**config.mk**
```make
export PLATFORM = asap7
export DESIGN_NAME = fetch_sequencer
export DESIGN_NICKNAME = d
export VERILOG_FILES = /design/src/rtl/fetch_sequencer.sv
export SDC_FILE = /design/constraint.sdc
export NUM_CORES = 1
export LEC_CHECK = 0
export BUFFER_PORTS_ARGS = -buffer_cell BUFx2_ASAP7_75t_R
export CAP_MARGIN = 40
export CORE_ASPECT_RATIO = 0.5
export CORE_MARGIN = 1
export CORE_UTILIZATION = 50
export CORNER = TC
export DETAILED_ROUTE_END_ITERATION = 16
export GPL_TIMING_DRIVEN = 0
export PLACE_DENSITY_LB_ADDON = 0.15
export SYNTH_ARGS = -nofsm -noshare
export SYNTH_HDL_FRONTEND = slang
export SYNTH_SLANG_ARGS = --single-unit
export TNS_END_PERCENT = 30
```
**constraint.sdc**
```tcl
# times in ps, capacitances in fF
create_clock -name I_CLOCK -period 330 [get_ports I_CLOCK]
set_clock_uncertainty 5 [all_clocks]
set_input_delay 16.5 -clock I_CLOCK [delete_from_list [all_inputs] [get_ports I_CLOCK]]
set_output_delay 16.5 -clock I_CLOCK [all_outputs]
set_load 5 [all_outputs]
```
**src/rtl/fetch_sequencer.sv**
```systemverilog
// fetch_sequencer: owns the fetch PC and turns stall/redirect inputs into one prioritized fetch action per negedge.
module fetch_sequencer #(
  parameter int P_PC_WIDTH = 16,
  parameter logic [P_PC_WIDTH-1:0] P_RESET_PC = '0,
  parameter int P_BR_BUBBLES = 2,
  parameter int P_CNT_WIDTH = 16
) (
  input  logic                   I_CLOCK,
  input  logic                   I_LOCK,
  input  logic [P_PC_WIDTH-1:0]  I_BranchPC,
  input  logic                   I_BranchAddrSelect,
  input  logic                   I_BranchStallSignal,
  input  logic                   I_DepStallSignal,
  input  logic                   I_GPUStallSignal,
  output logic                   O_LOCK,
  output logic [P_PC_WIDTH-1:0]  O_FetchPC,
  output logic                   O_Hold,
  output logic                   O_InsertNOP,
  output logic                   O_FE_Valid,
  output logic [1:0]             O_State,
  output logic [P_CNT_WIDTH-1:0] O_BrStallCnt,
  output logic [P_CNT_WIDTH-1:0] O_DepStallCnt
);
  typedef enum logic [1:0] {RUN, HOLD, BR_WAIT, BR_DRAIN} state_t;
  state_t state, state_n;
  logic [P_PC_WIDTH-1:0] pc, pc_n;
  logic [2:0] drain, drain_n;
  logic [P_CNT_WIDTH-1:0] br_cnt, dep_cnt;
  always_comb begin
    state_n = state;
    pc_n = pc;
    drain_n = drain;
    if (I_BranchAddrSelect) begin
      pc_n = I_BranchPC & ~P_PC_WIDTH'(3);
      state_n = RUN;
      drain_n = '0;
    end else if (I_GPUStallSignal | I_DepStallSignal)
      state_n = (state == RUN || state == HOLD) ? HOLD : state;
    else if (I_BranchStallSignal)
      state_n = BR_WAIT;
    else
      case (state)
        RUN: pc_n = pc + P_PC_WIDTH'(4);
        HOLD: state_n = RUN;
        BR_WAIT: begin
          state_n = BR_DRAIN;
          drain_n = 3'(P_BR_BUBBLES);
        end
        default: begin
          drain_n = drain - 3'd1;
          state_n = (drain == 3'd1) ? RUN : BR_DRAIN;
        end
      endcase
  end
  always_ff @(negedge I_CLOCK or negedge I_LOCK) begin
    if (!I_LOCK) begin
      state <= RUN;
      pc <= P_RESET_PC;
      drain <= '0;
      br_cnt <= '0;
      dep_cnt <= '0;
      O_LOCK <= 1'b0;
    end else begin
      state <= state_n;
      pc <= pc_n;
      drain <= drain_n;
      O_LOCK <= 1'b1;
      // counters saturate at all-ones rather than wrapping
      if ((state_n == BR_WAIT || state_n == BR_DRAIN) && !(&br_cnt))
        br_cnt <= br_cnt + P_CNT_WIDTH'(1);
      if (state_n == HOLD && !(&dep_cnt))
        dep_cnt <= dep_cnt + P_CNT_WIDTH'(1);
    end
  end
  assign O_FetchPC = pc;
  assign O_State = state;
  assign O_Hold = (state == HOLD) || (state == BR_WAIT);
  assign O_InsertNOP = (state == BR_DRAIN);
  assign O_FE_Valid = (state == RUN) || (state == HOLD);
  assign O_BrStallCnt = br_cnt;
  assign O_DepStallCnt = dep_cnt;
endmodule

```
==> results of run 1 <==
sequential cells by signal (all words and copies together) (netlist names):
name,count
O_BrStallCnt,16
O_DepStallCnt,16
O_FetchPC,14
drain,3
O_State,2
O_LOCK,1
routing by layer:
layer  routed length [um]  GRT usage
M3                    421      0.177
M2                    297      0.171
M4                    105     0.0462
M5                     62     0.0459
M6                      0          0
M7                      0          0
path summary, 6_finish.rpt:
kind / from / to / slack, ps / cells past startpoint
max in group asynchronous: I_LOCK / O_DepStallCnt[7]$_DFFE_NN0P_ / 122 / 1
worst max register to register: O_DepStallCnt[1]$_DFFE_NN0P_ / O_DepStallCnt[8]$_DFFE_NN0P_ / 7 / 8
worst max-delay path: O_State[1]$_DFF_NN0_ / O_Hold / -72 / 3
min in group asynchronous: I_LOCK / O_BrStallCnt[8]$_DFFE_NN0P_ / 142 / 1
worst min register to register: O_BrStallCnt[6]$_DFFE_NN0P_ / O_BrStallCnt[6]$_DFFE_NN0P_ / 68 / 2
worst min-delay path: O_BrStallCnt[6]$_DFFE_NN0P_ / O_BrStallCnt[6]$_DFFE_NN0P_ / 68 / 2
power by group through the flow:
stage	registers, uW	logic [uW]	clock network [uW]
after floorplan	274	238	36.5
after global placement	278	308	36.5
after detailed placement	280	312	36.5
after CTS	267	409	180
after global routing	264	457	197
final	262	442	179
final cells by class:
| type | count | share of cell area |
|---|---|---|
| Multi-Input combinational cell | 167 | 0.309 |
| Inverter | 53 | 0.0436 |
| Clock inverter | 54 | 0.0390 |
| Tap cell | 46 | 0.0221 |
| Tie cell | 55 | 0.0397 |
| Buffer | 11 | 0.0226 |
| Timing Repair Buffer | 117 | 0.187 |
| Sequential cell | 52 | 0.325 |
| Clock buffer | 6 | 0.0118 |
cells in the mapped netlist:
cell         number
INVx1            54
AO32x1            1
OR5x1             4
NAND3x1           1
OR4x1            14
OR2x4             1
NAND2x1           7
TIEHIx1           1
AND3x1            9
AND5x1            1
OR5x2             2
AOI21x1           3
NOR2x1           13
BUFx3             3
DFFASRHQNx1      52
AND2x2           17
OAI21x1           7
XOR2x2            1
AND4x1            1
NOR3x1            2
OR2x2             5
OR4x2             3
AOI211x1          1
BUFx6f            2
XNOR2x1          10
TIELOx1           1
XNOR2x2          21
BUFx2             6
OA211x2           3
AO21x1           17
AOI221x1          1
OR3x1            13
OA21x2            7
AO22x1            1
OR3x2             1
worst min-delay path: cells and delay by family, from the launching register on:
family	cells	cell delay, ps
buffers and inverters	1	15
XOR/XNOR	1	10
flip-flops	1	60
kinds of logic (layout without fill, tap and decap cells):
group,after synthesis,count (layout),share of synthesized area
AOI/OAI and AO/OA,41,41,0.104
xor gates and xnor gates,32,32,0.126
DFF,52,52,0.472
buffers and inverters,65,241,0.0802
and+or+nand+nor,94,94,0.216
other,2,55,0.00209
per-stage QoR:
step	total power, uW	setup TNS (ps)	worst slack [ps]
6_report	882	-2081	-72.4
5_1_grt	918	-2492	-81.9
4_1_cts	856	-2265	-73.3
3_5_place_dp	629	-3164	-89.4
3_3_place_gp	622	-3053	-86.7
2_1_floorplan	548	-1484	-58.9
what timing repair did:
action | in CTS | in global routing
setup buffers | 27 | 19
endpoints found under the setup margin | 68 | 69
pin swaps | 10 | 6
hold buffers | 0 | 0
gates resized for setup | 112 | 6
==> impl_metrics.toml, run 1 <==
[power_and_ir_drop]
p_seq_frac = 0.297
power_frac_comb = 0.500
p_leak_uw = 0.0498
swShare = 0.419
p_per_area_nw_per_um2 = 14600
switchingPower_uw = 370
max-vdd-ir-drop_mv = 6.47
pwr-share-clk = 0.203
intPower_uw = 512

[setup_path]
crit_required_ps = 309
critical-path-top-delay-family = "flip-flops"
crit_top_cell = "BUFx6f"
crit_path_top_delay_cell = "DFFASRHQNx1"
cp-start-kind = "register"
end_kind = "output pin"
critPathMaxStageDelay_ps = 63
path_buf_inv = 2
worstSetupPathType = "reg2out"
cp_cell_sequence = "BUFx6f, XOR2x2, BUFx6f"
path_max_fanout = 4
critPathArrivalTime_ps = 381

[cts]
clkTransAtPathRegs_ps = 13
clock_sinks = 52
cts_max_level = 2
cts_made_buffers = 5
clock_path_buffers = 2
tritoncts = "done"
clock_latency_ps = 77
cts_root_buffer = "BUFx4"

[place]
routabilityCongestion = 0.572
place_area_sq_um = 50.9
placedCellCount = 456
dp_hpwl_um = 614
io_buffers = 71

[synthesis]
yosys.area.top_type = "DFFASRHQNx1"
synthDominantCellAreaShare = 0.472
yosysWarnings = 1
ys_ff_latch = 52
netlist_instances = 286
yosys-top-cells-area = "DFFASRHQNx1 47%, XNOR2x2 8.1%, INVx1 5.7%"
yosysSeqAreaShare = 0.472
yosysUniqueCellTypes = 35
synth_area_sq_um = 41.8
avgSynthCellArea_sq_um = 0.146

[finish]
num-nets-final = 536
antenna_cells = 0
regArea_sq_um = 19.7
drive_above_1_share = 0.414
area_delta_synth_final_pct = 44.9
final_cell_mix = "90 x INVx1, 80 x BUFx3, 53 x TIEHIx1"
layout_commonest_cell = "INVx1"
nFillCells = 424
design_area_sq_um = 60.6
multiInputGateArea_sq_um = 18.7
stdcell_count = 561
utilization = 0.759

[run_status]
outcome = "finished, violations left"
violations = "setup timing"

[global_routing]
grt_overflow = 0
grt_use_total = 0.0891
grt_pass1_wl_um = 1450
grt_max_degree = 53
grt_pass1_vias = 3466

[floorplan]
dieArea_sq_um = 126
coreArea_sq_um = 79.8
initial_core_util = 0.524
die_w_um = 14.9
fp.dieH_um = 8.47
row_count = 23
io_pins = 76

[sta]
rsz0062_at_grt = "true"
worstMarginPinSlew_ps = 239
finalSetupViolCount = 62
hold_violations = 0
worst_hold_slack_ps = 67.7
post-route-worst-setup-slack_ps = -72.4
max_slew_margin = 0.253
slew_viol_final = 0

[flow_run]
cap_violations = 0

[detailed_routing]
ant_nets = 0
wl_per_cell_um = 1.58
vias = 3370
vias_per_cell = 6.01
drc = 0
dr.pass1.iters = 4
routed_wl_um = 887
drtIter0Drc = 47

[min_path]
hold_path_class = "reg2reg"
(Power assumes the default switching activity.)
==> run 2, diff against run 1 <==
SETUP_SLACK_MARGIN = 40.0   (was unset)
==> run 2 against run 1 <==
  * The flow still finishes with violations (setup timing)
  * Power rose by 5.9%
  * Cell count grew 3.6%
  * Global-route usage shrank 0.26 points
  * Sequential share of layout area down 1.4 points
  * Critical endpoint unchanged
  * Critical path depth stayed put
  * Clock power up 11%
  * Die area stayed put
  * Cell area up 4.4%
  * Combinational power is 7.9% higher
  * Worst setup slack got worse by 2.6 ps
  * Non-clock buffer count increased by 20
  * Utilization grew 3.3 points
==> impl_metrics.toml, run 2 (synthesized netlist as in run 1, its figures left out) <==
[setup_path]
end_kind = "output pin"
worstSetupPathType = "reg2out"
crit_top_cell = "BUFx6f"
path_max_fanout = 5
crit_required_ps = 309
critPathMaxStageDelay_ps = 63
crit_path_top_delay_cell = "DFFASRHQNx1"
cp_cell_sequence = "BUFx6f, XOR2x2, BUFx6f"
critical-path-top-delay-family = "flip-flops"
cp-start-kind = "register"
path_buf_inv = 2
critPathArrivalTime_ps = 384

[cts]
tritoncts = "done"
clock_latency_ps = 79
cts_made_buffers = 5
clkTransAtPathRegs_ps = 13
cts_root_buffer = "BUFx4"
hold_buffers = 0
clock_sinks = 52
clock_path_buffers = 2
cts_max_level = 2

[detailed_routing]
drtIter0Drc = 70
vias = 3508
vias_per_cell = 6.04
ant_nets = 0
dr.pass1.iters = 4
wl_per_cell_um = 1.54
drc = 0
routed_wl_um = 896

[sta]
rsz0062_at_grt = "true"
slew_viol_final = 0
post-route-worst-setup-slack_ps = -75.0
finalSetupViolCount = 57
max_slew_margin = 0.215
hold_violations = 0
worstMarginPinSlew_ps = 251

[power_and_ir_drop]
p_leak_uw = 0.0540
intPower_uw = 555
p_seq_frac = 0.276
max-vdd-ir-drop_mv = 6.97
p_per_area_nw_per_um2 = 14800
switchingPower_uw = 380
power_frac_comb = 0.510
pwr-share-clk = 0.213
finalPower_uw = 935
swShare = 0.407

[min_path]
hold_path_class = "reg2reg"

[floorplan]
fp.dieH_um = 8.47
initial_core_util = 0.524
coreArea_sq_um = 79.8
io_pins = 76
die_w_um = 14.9
dieArea_sq_um = 126
row_count = 23

[run_status]
outcome = "finished, violations left"
violations = "setup timing"

[finish]
final_cell_mix = "99 x BUFx3, 89 x INVx1, 53 x TIEHIx1"
utilization = 0.792
layout_commonest_cell = "BUFx3"
area_delta_synth_final_pct = 51.3
antenna_cells = 0
num-nets-final = 556
drive_above_1_share = 0.443

[global_routing]
grt_use_total = 0.0865
grt_overflow = 0
grt_pass1_wl_um = 1420
grt_pass1_vias = 3375
grt_max_degree = 53

[place]
dp_hpwl_um = 590
place_ws_ps = -89.5
routabilityCongestion = 0.572
io_buffers = 71

[flow_run]
cap_violations = 0
[run 2: metrics by stage]
stage	hold slack (ps)	instances	setup TNS [ps]	instance area [sq um]
global route	58.9	581	-2436	63.2
finish	58.5	581	-2005	63.2
CTS	59.3	556	-2145	60.9
detailed placement	59.6	456	-3164	51.1
global placement	59.5	456	-3074	51.1
floorplan	56.3	339	-1499	44.6
[run 2: area by class of cell]
| cell class | count | area (sq um) |
|---|---|---|
| Buffer | 11 | 1.43 |
| Fill cell | 379 | 16.6 |
| Multi-Input combinational cell | 167 | 19.1 |
| Tie cell | 55 | 2.41 |
| Clock buffer | 6 | 0.948 |
| Tap cell | 46 | 1.34 |
| Timing Repair Buffer | 137 | 13.3 |
| Clock inverter | 54 | 2.39 |
| Inverter | 53 | 2.68 |
| Sequential cell | 52 | 19.7 |
[run 2: metal layers]
metal	up-vias	GRT usage	wire length, um
M1	1345	-	-
M2	1820	0.168	298
M3	273	0.173	440
M4	70	0.0481	111
M5	0	0.0368	45
M6	0	0	0
M7	-	0	0
[run 2: worst reg2reg max path: cells and delay by family, from the launching register on]
family / cells / stage delay, ps
simple gates: 4 / 140
flops: 1 / 65
buf+inv: 3 / 77
xor+xnor: 1 / 21
[run 2: final timing paths]
path	from	end	slack, ps	cells past startpoint
min in group asynchronous	I_LOCK	O_DepStallCnt[13]$_DFFE_NN0P_	136	1
min reg2reg	O_BrStallCnt[7]$_DFFE_NN0P_	O_BrStallCnt[7]$_DFFE_NN0P_	58	1
max in group asynchronous	I_LOCK	O_BrStallCnt[14]$_DFFE_NN0P_	117	1
max	O_State[1]$_DFF_NN0_	O_Hold	-75	3
min	O_BrStallCnt[7]$_DFFE_NN0P_	O_BrStallCnt[7]$_DFFE_NN0P_	58	1
max reg2reg	O_DepStallCnt[0]$_DFFE_NN0P_	O_DepStallCnt[8]$_DFFE_NN0P_	-0.3	8
[run 2: timing repair]
action / 4_1_cts / 5_1_grt
setup buffers: 41 / 25
pin swaps: 39 / 38
setup endpoints to repair: 95 / 96
gates resized for setup: 128 / 1
cloned: 0 / 0
[run 2: power by group through the flow]
stage	Clock (uW)	Combinational, uW	Sequential [uW]
floorplan	36.5	240	275
global placement	36.5	310	279
detailed placement	36.5	313	281
CTS	201	440	261
global route	219	493	261
finish	199	477	258
==> run 3, diff against run 2 <==
clock period = 390 ps   (was 330 ps; I/O delays follow)
==> run 3 against run 2 <==
  * Worst setup slack improved by 30 ps
  * Utilization is 0.38 points lower
  * Power shrank 13%
  * Combinational power decreased by 17%
  * The run still ends with setup timing unresolved
  * Via count is essentially flat
  * Sequential power decreased by 14%
  * Cell area down 0.48%
  * Hold slack gained 9.5 ps
  * Non-clock buffer count decreased by 9
  * Routed wire length rose by 3.5%
==> impl_metrics.toml, run 3 (synthesized netlist as in run 1, its figures left out) <==
[setup_path]
critPathMaxStageDelay_ps = 63
cp_cell_sequence = "BUFx6f, XOR2x2, BUFx6f"
cp-start-kind = "register"
end_kind = "output pin"
path_buf_inv = 2
path_max_fanout = 3
critPathArrivalTime_ps = 411
crit_required_ps = 366
worstSetupPathType = "reg2out"
critical-path-top-delay-family = "flip-flops"
crit_path_top_delay_cell = "DFFASRHQNx1"
crit_top_cell = "BUFx6f"

[floorplan]
fp.dieH_um = 8.47
initial_core_util = 0.524
io_pins = 76
die_w_um = 14.9
dieArea_sq_um = 126
row_count = 23
coreArea_sq_um = 79.8

[sta]
finalSetupViolCount = 51
slew_viol_final = 0
post-route-worst-setup-slack_ps = -45.5
hold_violations = 0
finalSetupTns_ps = -686
worstMarginPinSlew_ps = 245
max_slew_margin = 0.234
rsz0062_at_grt = "true"

[finish]
final_cell_mix = "88 x BUFx3, 87 x INVx1, 53 x TIEHIx1"
regArea_sq_um = 19.7
multiInputGateArea_sq_um = 19.0
utilization = 0.789
area_delta_synth_final_pct = 50.6
nFillCells = 418
layout_commonest_cell = "BUFx3"
antenna_cells = 0
stdcell_count = 572
num-nets-final = 547
drive_above_1_share = 0.437

[detailed_routing]
drc = 0
wl_per_cell_um = 1.62
routed_wl_um = 927
vias_per_cell = 6.13
ant_nets = 0
dr.pass1.iters = 4
vias = 3505
drtIter0Drc = 58

[cts]
hold_buffers = 0
clkTransAtPathRegs_ps = 13
cts_max_level = 2
tritoncts = "done"
clock_sinks = 52
cts_root_buffer = "BUFx4"
clock_path_buffers = 2
cts_made_buffers = 5
clock_latency_ps = 79

[place]
io_buffers = 71
routabilityCongestion = 0.553
dp_hpwl_um = 612
placedCellCount = 456

[power_and_ir_drop]
p_per_area_nw_per_um2 = 12900
max-vdd-ir-drop_mv = 5.82
p_leak_uw = 0.0537
finalPower_uw = 809

[min_path]
hold_path_class = "reg2reg"

[run_status]
violations = "setup timing"
outcome = "finished, violations left"

[global_routing]
grt_overflow = 0
grt_pass1_vias = 3368
grt_max_degree = 53
grt_use_total = 0.0882
grt_pass1_wl_um = 1440

[flow_run]
cap_violations = 0
[run 3: cell types whose count changed in the layout (fill, tap and decap cells not counted), sizes merged]
cell  change
BUF       -7
INV       -2
[run 3: what timing repair did]
item,4_1_cts,5_1_grt
gates resized for setup,126,6
gates cloned,0,0
endpoints found under the setup margin,83,71
pin swaps,35,33
setup buffers,34,23
[run 3: cell type report]
cell class              instances  share of cell area
multi-input cells             167               0.302
clock inverters                52              0.0361
inverters                      53              0.0429
well taps                      46              0.0213
plain buffers                  11              0.0218
flip-flops and latches         52               0.313
repair buffers                128               0.203
clock buffers                   8              0.0215
tie cells                      55              0.0382
[run 3: report_power, final]
group	switching, uW	total, uW	internal (uW)
clock network	97.4	190	92.8
logic	196	398	202
registers	29.5	221	191
[run 3: worst register-to-register path, stage by stage, from the launching register on]
cell and delay (ps):
DFFASRHQNx1 63, BUFx3 25, OR5x1 47, BUFx3 27
OR4x1 50, NAND2x2 19, BUFx6f 24, OR4x2 23
XNOR2x1 22
[run 3: per-layer routing]
| layer | vias up | share of wire | routed length, um | global-route usage |
|---|---|---|---|---|
| M7 | - | 0 | 0 | 0 |
| M6 | 0 | 0 | 0 | 0 |
| M5 | 0 | 0.054 | 50 | 0.0389 |
| M4 | 66 | 0.12 | 111 | 0.0499 |
| M3 | 260 | 0.50 | 464 | 0.175 |
| M2 | 1854 | 0.32 | 300 | 0.171 |
| M1 | 1325 | - | - | - |
[run 3: final timing paths]
kind | startpoint | slack, ps | to | cells past startpoint
worst max register to register | O_DepStallCnt[3]$_DFFE_NN0P_ | 62 | O_DepStallCnt[12]$_DFFE_NN0P_ | 8
min in group asynchronous | I_LOCK | 173 | O_DepStallCnt[9]$_DFFE_NN0P_ | 1
max in group asynchronous | I_LOCK | 147 | O_BrStallCnt[14]$_DFFE_NN0P_ | 1
worst max-delay path | O_State[1]$_DFF_NN0_ | -46 | O_Hold | 3
worst min-delay path | O_BrStallCnt[6]$_DFFE_NN0P_ | 68 | O_BrStallCnt[6]$_DFFE_NN0P_ | 2
worst min register to register | O_BrStallCnt[6]$_DFFE_NN0P_ | 68 | O_BrStallCnt[6]$_DFFE_NN0P_ | 2
[run 3: per-stage QoR]
| stage | cell area (sq um) | hold WS [ps] | setup slack [ps] |
|---|---|---|---|
| finish | 62.9 | 68.0 | -45.5 |
| global placement | 51.0 | 59.8 | -60.1 |
| floorplan | 44.5 | 56.3 | -31.9 |
| CTS | 60.7 | 61.6 | -46.7 |
| detailed placement | 51.0 | 61.9 | -63.3 |
| global route | 62.9 | 70.2 | -53.3 |
